--- config.mk ---
export PLATFORM = asap7
export DESIGN_NAME = crcu_rst_apb_regs
export DESIGN_NICKNAME = d
export VERILOG_FILES = /design/src/rtl/crcu_pkg.sv /design/src/rtl/crcu_apb_slave_fsm.sv /design/src/rtl/crcu_rst_apb_regs.sv
export SDC_FILE = /design/constraint.sdc
export NUM_CORES = 1
export LEC_CHECK = 0
export BUFFER_PORTS_ARGS = -buffer_cell BUFx2_ASAP7_75t_R
export CAP_MARGIN = 15
export CORE_AREA = 1.5 1.5 11 11.2
export CORNER = TC
export DETAILED_ROUTE_END_ITERATION = 7
export DIE_AREA = 0 0 12.5 12.7
export PLACE_DENSITY_LB_ADDON = 0.15
export RECOVER_POWER = 50
export SLEW_MARGIN = 0
export SYNTH_ARGS = -nofsm -noshare
export SYNTH_HDL_FRONTEND = slang
export SYNTH_SLANG_ARGS = --single-unit
--- constraint.sdc ---
# times in ps, capacitances in fF
create_clock -name CRCU_CLK -period 260 [get_ports CRCU_CLK]
set_input_delay 26 -clock CRCU_CLK [delete_from_list [all_inputs] [get_ports CRCU_CLK]]
set_output_delay 26 -clock CRCU_CLK [all_outputs]
set_load 0.5 [all_outputs]
--- src/rtl/crcu_pkg.sv ---
// -----------------------------------------------------------------------------
// crcu_pkg
// Shared definitions for the CRCU reset-control APB register block:
//   - CTL word bit positions and the writable-bit mask
//   - register address offsets and the ID constant
//   - APB slave FSM state encoding
// Optional feature macro used by the importing RTL: CRCU_RST_LOCK_EN
// -----------------------------------------------------------------------------
package crcu_pkg;

   // CTL word fields
   localparam int          CTL_EN_BIT    = 0;
   localparam int          CTL_ASYNC_BIT = 1;   // 1 = async, 0 = sync
   localparam int          CTL_POL_BIT   = 2;   // 1 = posedge, 0 = negedge
   localparam logic [31:0] CTL_WMASK     = 32'h0000_0007;

   // Address map (byte offsets, word aligned)
   localparam logic [31:0] CTL_BASE   = 32'h0000_0000;
   localparam logic [31:0] STATUS_OFS = 32'h0000_0020;
   localparam logic [31:0] ID_OFS     = 32'h0000_0024;
   localparam logic [31:0] LOCK_OFS   = 32'h0000_003C;
   localparam logic [31:0] ID_VALUE   = 32'h4352_4355;
   localparam logic [7:0]  LOCK_KEY   = 8'hA5;

   // APB slave sequencing states
   typedef enum logic [1:0] {
      IDLE   = 2'd0,
      SETUP  = 2'd1,
      ACCESS = 2'd2
   } apb_state_e;

   // Keep only the implemented CTL bits; reserved bits always read 0.
   function automatic logic [31:0] ctl_mask(input logic [31:0] value);
      return value & CTL_WMASK;
   endfunction

endpackage

--- src/rtl/crcu_apb_slave_fsm.sv ---
// -----------------------------------------------------------------------------
// crcu_apb_slave_fsm
// APB3 slave sequencing: tracks PSEL/PENABLE, inserts WAIT_STATES extra ACCESS
// cycles and produces a registered PREADY. The transfer address, direction and
// write data are latched when the setup phase is accepted, so the decode in the
// parent runs from registered values.
//
// Handshake: a transfer starts with PSEL=1,PENABLE=0 seen in IDLE; the master
// then holds PSEL=1,PENABLE=1 and all transfer fields stable until it samples
// PREADY=1. PREADY is high for exactly one cycle and commit_o is high in that
// same cycle; the clock edge closing that cycle is the commit edge. Dropping
// PSEL or PENABLE before PREADY aborts the transfer with no commit.
//
// Ports:
//   clk, rst            clock, asynchronous active-high reset
//   psel, penable       APB control
//   pwrite, paddr,
//   pwdata              APB transfer fields (sampled at setup acceptance)
//   pready_o            registered PREADY
//   commit_o            single-cycle commit strobe (coincides with PREADY)
//   addr_o, write_o,
//   wdata_o             latched transfer fields
//   state_o             current FSM state (debug visibility)
// -----------------------------------------------------------------------------
module crcu_apb_slave_fsm
   import crcu_pkg::*;
#(
   parameter int ADDR_W      = 6,
   parameter int WAIT_STATES = 1
) (
   input  logic              clk,
   input  logic              rst,
   input  logic              psel,
   input  logic              penable,
   input  logic              pwrite,
   input  logic [ADDR_W-1:0] paddr,
   input  logic [31:0]       pwdata,
   output logic              pready_o,
   output logic              commit_o,
   output logic [ADDR_W-1:0] addr_o,
   output logic              write_o,
   output logic [31:0]       wdata_o,
   output apb_state_e        state_o
);

   localparam logic [2:0] WAIT_CNT = 3'(WAIT_STATES);

   apb_state_e        state_q, state_d;
   logic [2:0]        cnt_q, cnt_d;
   logic              pready_q, pready_d;
   logic [ADDR_W-1:0] addr_q, addr_d;
   logic              write_q, write_d;
   logic [31:0]       wdata_q, wdata_d;

   always_comb begin
      state_d  = state_q;
      cnt_d    = cnt_q;
      pready_d = 1'b0;
      addr_d   = addr_q;
      write_d  = write_q;
      wdata_d  = wdata_q;
      case (state_q)
         IDLE: begin
            // PSEL with PENABLE already high is not a valid setup phase.
            if (psel && !penable) begin
               state_d = SETUP;
               addr_d  = paddr;
               write_d = pwrite;
               wdata_d = pwdata;
            end
         end
         SETUP: begin
            state_d = ACCESS;
            cnt_d   = WAIT_CNT;
            // PREADY is registered, so it is raised one edge early: with no
            // wait states it appears in the first ACCESS cycle.
            if (psel && penable && (WAIT_CNT == 3'd0)) begin
               pready_d = 1'b1;
            end
         end
         ACCESS: begin
            if (pready_q) begin
               state_d = IDLE;
            end else if (!psel || !penable) begin
               state_d = IDLE;
               cnt_d   = 3'd0;
            end else if (cnt_q > 3'd1) begin
               cnt_d = cnt_q - 3'd1;
            end else begin
               // Last wait cycle (or none left): PREADY shows next cycle.
               cnt_d    = 3'd0;
               pready_d = 1'b1;
            end
         end
         default: begin
            state_d = IDLE;
         end
      endcase
   end

   always_ff @(posedge clk or posedge rst) begin
      if (rst) begin
         state_q  <= IDLE;
         cnt_q    <= 3'd0;
         pready_q <= 1'b0;
         addr_q   <= '0;
         write_q  <= 1'b0;
         wdata_q  <= '0;
      end else begin
         state_q  <= state_d;
         cnt_q    <= cnt_d;
         pready_q <= pready_d;
         addr_q   <= addr_d;
         write_q  <= write_d;
         wdata_q  <= wdata_d;
      end
   end

   assign pready_o = pready_q;
   assign commit_o = pready_q;
   assign addr_o   = addr_q;
   assign write_o  = write_q;
   assign wdata_o  = wdata_q;
   assign state_o  = state_q;

endmodule

--- src/rtl/crcu_rst_apb_regs.sv ---
// -----------------------------------------------------------------------------
// crcu_rst_apb_regs
// APB3 register file holding the per-domain reset control words (EN, ASYNC,
// POL) that feed the CRCU reset generators. Adds address/error decode, a
// STATUS view of all EN bits, a fixed ID word and a one-cycle change strobe
// per control register.
//
// Optional feature macro: CRCU_RST_LOCK_EN
//   defined     -> LOCK register at 0x3C; writing 8'hA5 sets a sticky lock
//                  that makes every CTL write fail with PSLVERR.
//   not defined -> 0x3C is unmapped; CTL registers are always writable.
//
// Ports:
//   CRCU_CLK, CRCU_RST    clock, asynchronous active-high reset
//   PSEL .. PWDATA        APB3 slave inputs
//   PREADY, PRDATA,
//   PSLVERR               APB3 slave outputs (PRDATA/PSLVERR zero unless PREADY)
//   rst_ctl_reg           CTL[i] on bits [32i+31:32i]
//   rst_ctl_upd           bit i pulses one cycle after CTL[i] changed value
// -----------------------------------------------------------------------------
module crcu_rst_apb_regs
   import crcu_pkg::*;
#(
   parameter int          NUM_RST_REGS = 4,
   parameter int          ADDR_W       = 6,
   parameter int          WAIT_STATES  = 1,
   parameter logic [31:0] RST_CTL_INIT = 32'h0000_0000
) (
   input  logic                      CRCU_CLK,
   input  logic                      CRCU_RST,
   input  logic                      PSEL,
   input  logic                      PENABLE,
   input  logic                      PWRITE,
   input  logic [ADDR_W-1:0]         PADDR,
   input  logic [31:0]               PWDATA,
   output logic                      PREADY,
   output logic [31:0]               PRDATA,
   output logic                      PSLVERR,
   output logic [32*NUM_RST_REGS-1:0] rst_ctl_reg,
   output logic [NUM_RST_REGS-1:0]   rst_ctl_upd
);

   localparam logic [31:0] CTL_SPAN = 32'(4 * NUM_RST_REGS);

   // Transfer interface from the sequencing FSM
   logic              fsm_pready;
   logic              fsm_commit;
   logic [ADDR_W-1:0] a_addr;
   logic              a_write;
   logic [31:0]       a_wdata;
   apb_state_e        fsm_state;

   crcu_apb_slave_fsm #(
      .ADDR_W      (ADDR_W),
      .WAIT_STATES (WAIT_STATES)
   ) u_fsm (
      .clk      (CRCU_CLK),
      .rst      (CRCU_RST),
      .psel     (PSEL),
      .penable  (PENABLE),
      .pwrite   (PWRITE),
      .paddr    (PADDR),
      .pwdata   (PWDATA),
      .pready_o (fsm_pready),
      .commit_o (fsm_commit),
      .addr_o   (a_addr),
      .write_o  (a_write),
      .wdata_o  (a_wdata),
      .state_o  (fsm_state)
   );

   // Register storage
   logic [31:0]             ctl_q [NUM_RST_REGS];
   logic [31:0]             ctl_d [NUM_RST_REGS];
   logic [NUM_RST_REGS-1:0] upd_q, upd_d;
   logic                    lock_q, lock_d;

   // Decode of the latched address
   logic [31:0]             addr32;
   logic [31:0]             ctl_ofs;
   logic                    misaligned;
   logic                    is_ctl;
   logic [NUM_RST_REGS-1:0] ctl_hit;
   logic                    is_status;
   logic                    is_id;
   logic                    is_lock;
   logic                    dec_err;
   logic [31:0]             status_word;
   logic [31:0]             rd_data;
   logic                    commit_ok;
   logic                    wr_ok;

   always_comb begin
      addr32             = '0;
      addr32[ADDR_W-1:0] = a_addr;
      ctl_ofs            = addr32 - CTL_BASE;
      misaligned         = |addr32[1:0];
      is_ctl             = !misaligned && (ctl_ofs < CTL_SPAN);
      ctl_hit            = '0;
      for (int i = 0; i < NUM_RST_REGS; i++) begin
         if (is_ctl && (ctl_ofs[31:2] == 30'(i))) begin
            ctl_hit[i] = 1'b1;
         end
      end
      is_status = (addr32 == STATUS_OFS);
      is_id     = (addr32 == ID_OFS);
`ifdef CRCU_RST_LOCK_EN
      is_lock   = (addr32 == LOCK_OFS);
`else
      is_lock   = 1'b0;
`endif

      // Unmapped, misaligned, read-only written, or CTL written while locked.
      dec_err = misaligned
              || !(is_ctl || is_status || is_id || is_lock)
              || (a_write && (is_status || is_id))
              || (a_write && is_ctl && lock_q);

      status_word = '0;
      for (int i = 0; i < NUM_RST_REGS; i++) begin
         status_word[i] = ctl_q[i][CTL_EN_BIT];
      end

      rd_data = '0;
      for (int i = 0; i < NUM_RST_REGS; i++) begin
         if (ctl_hit[i]) begin
            rd_data = ctl_q[i];
         end
      end
      if (is_status) begin
         rd_data = status_word;
      end
      if (is_id) begin
         rd_data = ID_VALUE;
      end
      if (is_lock) begin
         rd_data = {31'b0, lock_q};
      end
   end

   // The commit strobe is only meaningful while the FSM sits in ACCESS.
   assign commit_ok = fsm_commit && (fsm_state == ACCESS);
   assign wr_ok     = commit_ok && a_write && !dec_err;

   always_comb begin
      ctl_d  = ctl_q;
      upd_d  = '0;
      lock_d = lock_q;
      for (int i = 0; i < NUM_RST_REGS; i++) begin
         if (wr_ok && ctl_hit[i]) begin
            ctl_d[i] = ctl_mask(a_wdata);
            upd_d[i] = (ctl_d[i] != ctl_q[i]);
         end
      end
`ifdef CRCU_RST_LOCK_EN
      // Only the key value arms the lock; any other write is silently dropped.
      if (wr_ok && is_lock && (a_wdata[7:0] == LOCK_KEY)) begin
         lock_d = 1'b1;
      end
`endif
   end

   always_ff @(posedge CRCU_CLK or posedge CRCU_RST) begin
      if (CRCU_RST) begin
         for (int i = 0; i < NUM_RST_REGS; i++) begin
            ctl_q[i] <= ctl_mask(RST_CTL_INIT);
         end
         upd_q  <= '0;
         lock_q <= 1'b0;
      end else begin
         ctl_q  <= ctl_d;
         upd_q  <= upd_d;
         lock_q <= lock_d;
      end
   end

   // APB outputs: data and error only qualified by PREADY; writes return 0.
   assign PREADY  = fsm_pready;
   assign PRDATA  = (fsm_pready && !a_write && !dec_err) ? rd_data : 32'h0;
   assign PSLVERR = fsm_pready && dec_err;

   for (genvar g = 0; g < NUM_RST_REGS; g++) begin : g_ctl_out
      assign rst_ctl_reg[32*g +: 32] = ctl_q[g];
   end

   assign rst_ctl_upd = upd_q;

endmodule

## Word-level counts from Yosys, hierarchy flattened

Index checks and enable logic that the tools add are counted.

| storage, ports and cells | value |
|---|---|
| input bits | 43 |
| register bits after elaboration | 32 |
| logic and storage cells | 91 |
| output and inout port bits | 166 |

| operators by class | value |
|---|---|
| order comparisons | 2 |
| multiplexer cells | 27 |
| equal/unequal tests | 14 |
| add/sub/neg operators | 1 |
| reductions and logical operators | 36 |

Operator list:

| operator | number |
|---|---|
| 32-bit two-way mux | 5 |
| 30-bit zero test | 1 |
| 1-bit logical AND | 17 |
| 3-bit two-way mux | 5 |
| 6-bit == test, second input constant | 2 |
| 1-bit two-way mux | 12 |
| 3-bit != test | 4 |
| 4-bit by 2-bit == test with 1-bit output, second input constant | 2 |
| 1-bit zero test | 6 |
| 1-bit logical OR | 6 |
| 6-bit by 5-bit less-than comparator with 1-bit output, second input constant | 1 |
| 2-bit two-way mux | 3 |
| 2-bit case mux with 3 select lines | 1 |
| 3-bit case mux with 2 select lines | 1 |
| 2-bit AND reduction | 3 |
| 4-bit by 1-bit == test with 1-bit output, second input constant | 1 |
| 3-bit by 1-bit > comparator with 1-bit output, second input constant | 1 |
| 3-bit by 1-bit != test with 1-bit output, second input constant | 1 |
| 3-bit by 1-bit subtractor with 3-bit output, second input constant | 1 |
| 2-bit by 1-bit == test with 1-bit output, second input constant | 1 |
| 2-bit == test, second input constant | 1 |
| 2-bit zero test | 1 |
| 2-bit by 1-bit != test with 1-bit output, second input constant | 1 |
| 2-bit != test, second input constant | 1 |
| 2 further kinds | 2 |

## Depth between registers and ports, before layout

Gate-level depths: netlist of the first run.

| depth | value |
|---|---|
| word-level depth | 12 |
| mapped depth | 7 |

## Hierarchy

Synthesis of the first run repeated with hierarchy kept, for this count alone.

| unflattened totals | value |
|---|---|
| cells, all modules | 476 |
| area total of the unflattened synthesis | 57.154 um^2 |

By module, submodules not included:

| module | cells each | area each (um^2) | sequential area each (um^2) | times used |
|---|---|---|---|---|
| crcu_apb_slave_fsm | 199 | 29.743 | 17.059 | 1 |
| crcu_rst_apb_regs | 277 | 27.410 | 6.065 | 1 |

## Least setup slack after synthesis of the first run

No wires, ideal clock.

| path | value |
|---|---|
| path type | reg2out |
| start point | reg u_fsm.addr_q[5] (netlist: u_fsm.addr_o[5]) |
| end point | out PRDATA[14] |
| cell stages (with the launch flop) | 5 |
| arrival time | 223.2 ps |
| slack | 10.8 ps |
| buffers on the path | 1 |
| cell sequence | DFFASRHQNx1 INVx1 AND5x1 AND3x1 BUFx2 |

| between the ends | value |
|---|---|
| longest elaborated chain between the ends | 10 |
| elaborated cells between the ends (all ways) | 20 |

RTL lines:

| what | line | source |
|---|---|---|
| start: declaration | crcu_apb_slave_fsm.sv:51 | `logic [ADDR_W-1:0] addr_q, addr_d;` |
| start signal: assignment | crcu_apb_slave_fsm.sv:113 | `addr_q <= addr_d;` |
| branches (longest 9 deep; another with 6-bit by 5-bit less-than comparator with 1-bit output) | -- |  |
| 32-bit two-way mux * | crcu_rst_apb_regs.sv:179 | `assign PRDATA = (fsm_pready && !a_write && !dec_err) ? rd_data : 32'h0;` |
| end: declaration | crcu_rst_apb_regs.sv:37 | `output logic [31:0] PRDATA,` |

Mark *: on every way between the ends.

## Final worst setup path of the first run

| path | value |
|---|---|
| start point | reg u_fsm.addr_q[5] (netlist: u_fsm.addr_o[5]) |
| end point | out PRDATA[1] |

| between the ends | value |
|---|---|
| longest elaborated chain between the ends | 11 |
| elaborated cells between the ends (all ways) | 32 |

RTL lines:

| what | line | source |
|---|---|---|
| 6-bit by 5-bit less-than comparator with 1-bit output | crcu_rst_apb_regs.sv:98 | `is_ctl = !misaligned && (ctl_ofs < CTL_SPAN);` |
| 1-bit logical AND | crcu_rst_apb_regs.sv:98 |  |
| 1-bit logical AND | crcu_rst_apb_regs.sv:101 | `if (is_ctl && (ctl_ofs[31:2] == 30'(i))) begin` |
| 1-bit two-way mux | crcu_rst_apb_regs.sv:101 |  |
| 3-bit two-way mux (2 in a row) | crcu_rst_apb_regs.sv:126 | `if (ctl_hit[i]) begin` |
| 32-bit two-way mux (2 in a row) | crcu_rst_apb_regs.sv:126 |  |
| 32-bit two-way mux | crcu_rst_apb_regs.sv:130 | `if (is_status) begin` |
| 32-bit two-way mux | crcu_rst_apb_regs.sv:133 | `if (is_id) begin` |
| 32-bit two-way mux * | crcu_rst_apb_regs.sv:179 |  |

Mark *: on every way between the ends. The rest lies on a longest branch, timed or not.

==> results.tsv, run 1 <==
stage	metric	value	unit
place	GPL Wtd Cong	0.499	
critical_path	worst endpoint required time	234	ps
routing	routed length on M3	342	um
timing	final hold violation count	0	
power_and_ir_drop	Leak Pwr	0.0306	uW
critical_path	WS Path Type	flip-flop to primary output	
timing	final slew viol count	0	
power_and_ir_drop	PD cells	7720	nW/um2
final_layout	fraction of layout cells with a size suffix above 1	0.357	
final_layout	diode count	0	
floorplan	Initial Util	0.428	
power_and_ir_drop	Peak VDD IR	0.00243	V
synth	Main synth FF type	DFFASRHQNx1	
grt	first-pass GRT wire length	1.18	mm
run	max-cap violations	0	
synth	Post-Syn Area	38.2	um2
synth	main combinational cell family by area after synthesis	buffers and inverters	
place	port buffer count	46	
timing	relative slew slack	0.558	
clock_tree	CTS Sinks	32	
routing	routed vias	2511	
timing	worst setup margin	-37.5	ps
clock_tree	Inserted Clock Buffers	5	
timing	Worst Max-Slew Pin Slew	142	ps
routing	M4 Wirelength	119	um
clock_tree	maximum clock path buffer count	2	
synth	simple-gate share of the synthesized area	0.162	
critical_path	Worst Path Max Fanout	5	
synth	Async SR Flop Fraction	1.00	
critical_path	Critical Path AT	271	ps
floorplan	die width	12.5	um
routing	vias per cell	5.03	
final_layout	Filler Cell Count	527	
synth	compound-gate portion of the synthesized area	0.138	
final_layout	multi-input combinational cell area	13.9	um2
grt	pin count of the biggest net entering global routing	33	
routing	wire per inst	1.63	um
routing	DR DRC count	0	
timing	RSZ-0062 raised after global routing	true	
final_layout	Reg area	12.1	um2
floorplan	Core Region	89.3	um2
synth	flops & latches, synth	32	
clock_tree	worst-skew pair later-pin latency	52	ps
synth	YS warnings	1	
routing	Post-Route WL	815	um
synth	cell count after synthesis	332	
floorplan	Die Y	12.7	um
clock_tree	clock transition at the registers of the reported paths	32	ps
synth	Mapped Avg Cell Area	0.115	um2
timing	fin crit share	1.14	
synth	area fraction of the dominant cell type after synthesis	0.317	
routing	DRT Pass-1 Iters	2	
final_layout	nets	471	
timing	min cycle time layout	297	ps
routing	drt initial violations	44	
synth	sequential area share after synthesis	0.317	
grt	GRT overflow	0	
floorplan	I/O pin cnt	209	
power_and_ir_drop	Pwr Total	333	uW
timing	Hold Slack	6.14	ps
place	pre-CTS setup slack	7.19	ps
clock_tree	CTS Root Cell	BUFx2	
status	failing checks	setup timing	
status	status	finished with violations	
timing	# setup viols final	16	
place	DP HPWL	682	um
critical_path	Startpoint Class	flip-flop	
clock_tree	# H-tree levels	2	
synth	post-synthesis adder-cell area fraction	0	
timing	maximum clock rate	3.36	GHz
place	dpl cells	474	
final_layout	Finished Layout Cells	499	
timing	final setup TNS	-405	ps
clock_tree	TritonCTS clock tree	done	
synth	XOR/XNOR Fraction of Synth Area	0.0503	
synth	Synth area leader	DFFASRHQNx1	
final_layout	Area growth, synth to finish	12.9	%
timing	clk_skew	4.91	ps
synth	Area contributors post-synth	DFFASRHQNx1 32%, BUFx2 27%, OA21x2 6.7%	
grt	vias in the first global route	2378	
floorplan	die area	159	um2
synth	Yosys cell types	31	
floorplan	FP Rows	35	
routing	M2 WL	288	um
worst_hold_path	Min-Delay Path Class	input pin to flip-flop	
final_layout	Largest register FFs	12	
routing	antenna viol nets, final	0	
critical_path	Crit. End Element	primary output	
grt	GRT Util Overall	0.0587	
metal layers:
layer  vias up  global-route usage  share of wire
M7           -                   0              0
M6           0                   0              0
M5           0              0.0263          0.080
M4          91              0.0375           0.15
M3         244               0.105           0.42
M2        1236               0.122           0.35
M1         940                   -              -
cells by family after synthesis:
| kind of cell | Yosys count |
|---|---|
| other | 2 |
| and+or+nand+nor | 60 |
| xor gates and xnor gates | 12 |
| buffers and inverters | 177 |
| AOI/OAI and AO/OA | 49 |
| DFF | 32 |
what timing repair did:
action	in CTS	in global routing
pin swaps	7	4
hold buffers	7	0
endpoints found under the setup margin	16	22
gates resized for setup	8	1
gates cloned	1	0
endpoints found under the hold margin	7	0
setup buffers	7	2
cell usage after synthesis (3+ instances only):
cell type and n:
AND2x2 12, AND3x1 4, AND5x2 3, AO21x1 6, AOI21x1 7, BUFx2 143, BUFx6f 4, DFFASRHQNx1 32
INVx1 23, INVx2 3, NAND2x1 17, NOR2x1 6, OA21x2 25, OAI21x1 6, OR2x2 3, OR3x1 5
XOR2x2 12
placed cells by master (no fill, tap or decap), types with 3 or more instances in the layout:
| master | instances |
|---|---|
| TIELOx1 | 133 |
| OR2x2 | 3 |
| OA21x2 | 25 |
| NOR2x1 | 5 |
| NAND2x1 | 17 |
| OR3x1 | 5 |
| BUFx3 | 24 |
| OAI21x1 | 6 |
| TIEHIx1 | 32 |
| AOI21x1 | 7 |
| DFFASRHQNx1 | 32 |
| AND3x1 | 3 |
| INVx1 | 23 |
| INVx2 | 3 |
| BUFx2 | 57 |
| AO21x1 | 6 |
| XOR2x2 | 12 |
| AND5x2 | 4 |
| AND2x2 | 12 |
area by class of cell:
cell class,instances,area share
tie,165,0.167
clock buffer,8,0.0159
sequential,32,0.281
timing repair buffer,76,0.140
tap,70,0.0473
inverter,26,0.0274
multi-input combinational,122,0.322
worst max-delay path, stage by stage, from the launching register on:
cell         delay, ps
DFFASRHQNx1         65
BUFx3               25
AND5x2              35
AND2x2              23
OA21x2              22
OA211x2             32
BUFx3               19
through the flow:
stage               area (um2)   util
global route              43.2  0.483
floorplan                 45.4      -
detailed placement        40.7  0.456
CTS                       43.0  0.481
finish                    43.2  0.483
global placement          40.7  0.456
where the power goes:
| part | internal [uW] | switching [uW] |
|---|---|---|
| registers | 114 | 24.6 |
| clock network | 39.8 | 48.8 |
| logic | 56.6 | 49.7 |
final timing paths:
check	from	endpoint	slack (ps)	cells after the start
hold / removal	PADDR[2]	u_fsm.addr_o[2]	6	3
min in group asynchronous	CRCU_RST	rst_ctl_upd[1]	20	3
max in group asynchronous	CRCU_RST	u_fsm.cnt_q[2]	209	3
hold reg to reg	u_fsm.cnt_q[2]	u_fsm.cnt_q[2]	62	1
setup reg to reg	u_fsm.addr_o[2]	rst_ctl_reg[66]	8	4
setup / recovery	u_fsm.addr_o[5]	PRDATA[1]	-37	6
Power figures use the tool's default switching activity.
==> run 2: changes to the inputs <==
--- a/config.mk
+++ b/config.mk
@@ -11,8 +11,10 @@
 export CORNER = TC
 export DETAILED_ROUTE_END_ITERATION = 7
 export DIE_AREA = 0 0 12.5 12.7
+export HOLD_SLACK_MARGIN = 10.0
 export PLACE_DENSITY_LB_ADDON = 0.15
 export RECOVER_POWER = 50
+export SETUP_SLACK_MARGIN = 10.0
 export SLEW_MARGIN = 0
 export SYNTH_ARGS = -nofsm -noshare
 export SYNTH_HDL_FRONTEND = slang
==> constraint.sdc (replaced) <==
# times in ps, capacitances in fF
create_clock -name CRCU_CLK -period 260 [get_ports CRCU_CLK]
set_input_delay 52 -clock CRCU_CLK [delete_from_list [all_inputs] [get_ports CRCU_CLK]]
set_output_delay 52 -clock CRCU_CLK [all_outputs]
set_load 0.5 [all_outputs]
==> run 2 against run 1 <==
Effect of this change:
- worst hold slack improved by 12 ps
- the run still ends with setup timing unresolved
- non-clock buffer count fell by 7
- combinational power barely moved
- largest cell class unchanged
==> results.tsv, run 2 (synthesized netlist as in run 1, its figures left out) <==
stage	metric	value	unit	change
floorplan	FP Rows	35		unchanged
routing	Post-Route WL	812	um	-0.37%
routing	M4 Wirelength	115	um	-3.4%
place	DP HPWL	686	um	+0.60%
final_layout	most frequent cells in the layout	133 x TIELOx1, 36 x BUFx2, 32 x DFFASRHQNx1, 32 x TIEHIx1, 25 x OA21x2		
place	dpl cells	478		+0.84%
floorplan	die area	159	um2	unchanged
clock_tree	maximum clock path buffer count	2		unchanged
grt	first-pass GRT wire length	1.21	mm	+3.0%
place	pre-CTS setup slack	-7.32	ps	-14.5 ps
run	max-cap violations	0		unchanged
routing	drt initial violations	50		+14%
grt	GR Layer Usage M2	0.125		+0.00257
grt	Most Crowded Layer GR	M2		
power_and_ir_drop	Peak VDD IR	0.00210	V	-13%
place	GPL Wtd Cong	0.507		+1.5%
critical_path	CP cell instances	AND5x2, AND2x2, OA21x2, OA211x2, BUFx3		
status	failing checks	setup timing		
timing	clk_skew	4.47	ps	-0.435 ps
grt	GRT Util Overall	0.0602		+0.00150
routing	vias per cell	5.01		-0.48%
grt	routing usage on M3	0.109		+0.00379
grt	vias in the first global route	2443		+2.7%
critical_path	slowest CP cell	DFFASRHQNx1		
final_layout	Largest register FFs	12		unchanged
timing	final hold violation count	0		unchanged
timing	worst setup margin	-65.5	ps	-28.0 ps
clock_tree	TritonCTS clock tree	done		
critical_path	Crit. End Element	primary output		
timing	Worst Max-Slew Pin Slew	142	ps	+0.306 ps
critical_path	worst endpoint required time	208	ps	-26 ps
power_and_ir_drop	PD cells	7770	nW/um2	+0.64%
status	status	finished with violations		
floorplan	Initial Util	0.428		unchanged
final_layout	Finished Layout Cells	491		-1.6%
final_layout	fraction of layout cells with a size suffix above 1	0.342		-0.0146
clock_tree	clock transition at the registers of the reported paths	31	ps	about the same
place	Post-DP Area	41.2	um2	+1.3%
timing	final slew viol count	0		unchanged
critical_path	R2R setup slack	4	ps	-5 ps
final_layout	Area growth, synth to finish	14.6	%	
routing	DRT Pass-1 Iters	3		+1
routing	routed length on M3	344	um	+0.58%
clock_tree	worst-skew pair later-pin latency	51	ps	about the same
clock_tree	Inserted Clock Buffers	5		unchanged
place	port buffer count	46		unchanged
clock_tree	# H-tree levels	2		unchanged
worst_hold_path	Min-Delay Path Class	input pin to flip-flop		
timing	maximum clock rate	3.07	GHz	-8.6%
timing	relative slew slack	0.557		-0.000956
clock_tree	CTS Root Cell	BUFx2		
final_layout	nets	464		-1.5%
floorplan	Die Y	12.7	um	unchanged
timing	fin crit share	1.25		+0.108
floorplan	I/O pin cnt	209		unchanged
timing	min cycle time layout	325	ps	+28.0 ps
routing	M2 WL	287	um	-0.35%
power_and_ir_drop	Leak Pwr	0.0337	uW	+10%
routing	wire per inst	1.65	um	+1.3%
final_layout	diode count	0		unchanged
floorplan	Core Region	89.3	um2	unchanged
timing	# setup viols final	16		unchanged
grt	global routing usage on M4	0.0360		-0.00153
critical_path	WP buf/inv	1		-1
routing	antenna viol nets, final	0		unchanged
grt	pin count of the biggest net entering global routing	33		unchanged
critical_path	max incr delay on CP	77	ps	+12 ps
final_layout	Design Area, Final	43.8	um2	+1.5%
critical_path	Critical Path AT	273	ps	+2 ps
final_layout	most common cell after layout, fill and taps aside	TIELOx1		
critical_path	WS Path Type	flip-flop to primary output		
grt	GRT overflow	0		unchanged
critical_path	CP delay by family, top	flip-flops		
routing	routed vias	2459		-2.1%
critical_path	Startpoint Class	flip-flop		
clock_tree	CTS Sinks	32		unchanged
critical_path	Worst Path Max Fanout	6		+1
timing	RSZ-0062 raised after global routing	true		
routing	DR DRC count	0		unchanged
floorplan	die width	12.5	um	unchanged
-- run 2: per-layer routing --
metal | vias to the layer above | share of wire
M1 | 925 | -
M2 | 1219 | 0.35
M3 | 224 | 0.42
M4 | 91 | 0.14
M5 | 0 | 0.079
M6 | 0 | 0
M7 | - | 0
-- run 2: what timing repair did --
item	CTS	global route
cloned	1	0
hold endpoints to repair	0	0
pin swaps	5	8
endpoints found under the setup margin	17	24
hold buffers	0	0
gates resized for setup	30	3
setup buffers	2	3
-- run 2: final cells by class --
type                       count  area, um2
clock buffer                   7      0.714
fill                         529       45.5
inverter                      26       1.18
multi-input combinational    122       14.0
sequential                    32       12.1
tap                           70       2.04
tie                          165       7.22
timing repair buffer          69       6.58
-- run 2: worst reg2reg max path, stage delays in order (launching register included) --
cell,delay [ps]
DFFASRHQNx1,83
INVx2,22
BUFx6f,23
OR5x1,63
OA21x2,33
AOI21x1,13
-- run 2: where the power goes --
group | internal, uW | switching, uW | total, uW
registers | 114 | 24.3 | 138
clock network | 45.2 | 47.8 | 93.0
logic | 59.0 | 50.4 | 109
total | 218 | 122 | 341
-- run 2: final timing paths --
path	from	endpoint	cells past startpoint
setup reg to reg	u_fsm.addr_o[2]	rst_ctl_reg[64]	5
min in group asynchronous	CRCU_RST	u_fsm.wdata_o[2]	3
setup / recovery	u_fsm.addr_o[4]	PRDATA[1]	5
hold reg to reg	u_fsm.cnt_q[2]	u_fsm.cnt_q[2]	1
hold / removal	PADDR[1]	u_fsm.addr_o[1]	2
max in group asynchronous	CRCU_RST	u_fsm.cnt_q[0]	3
-- run 2: through the flow --
step	hold slack, ps	setup TNS (ps)	total power (uW)	util
global route	14.0	-1127	357	0.491
floorplan	58.5	0	254	-
detailed placement	63.7	-14.1	242	0.462
global placement	61.7	-13.4	242	0.462
CTS	16.9	-995	337	0.486
finish	17.8	-936	341	0.491
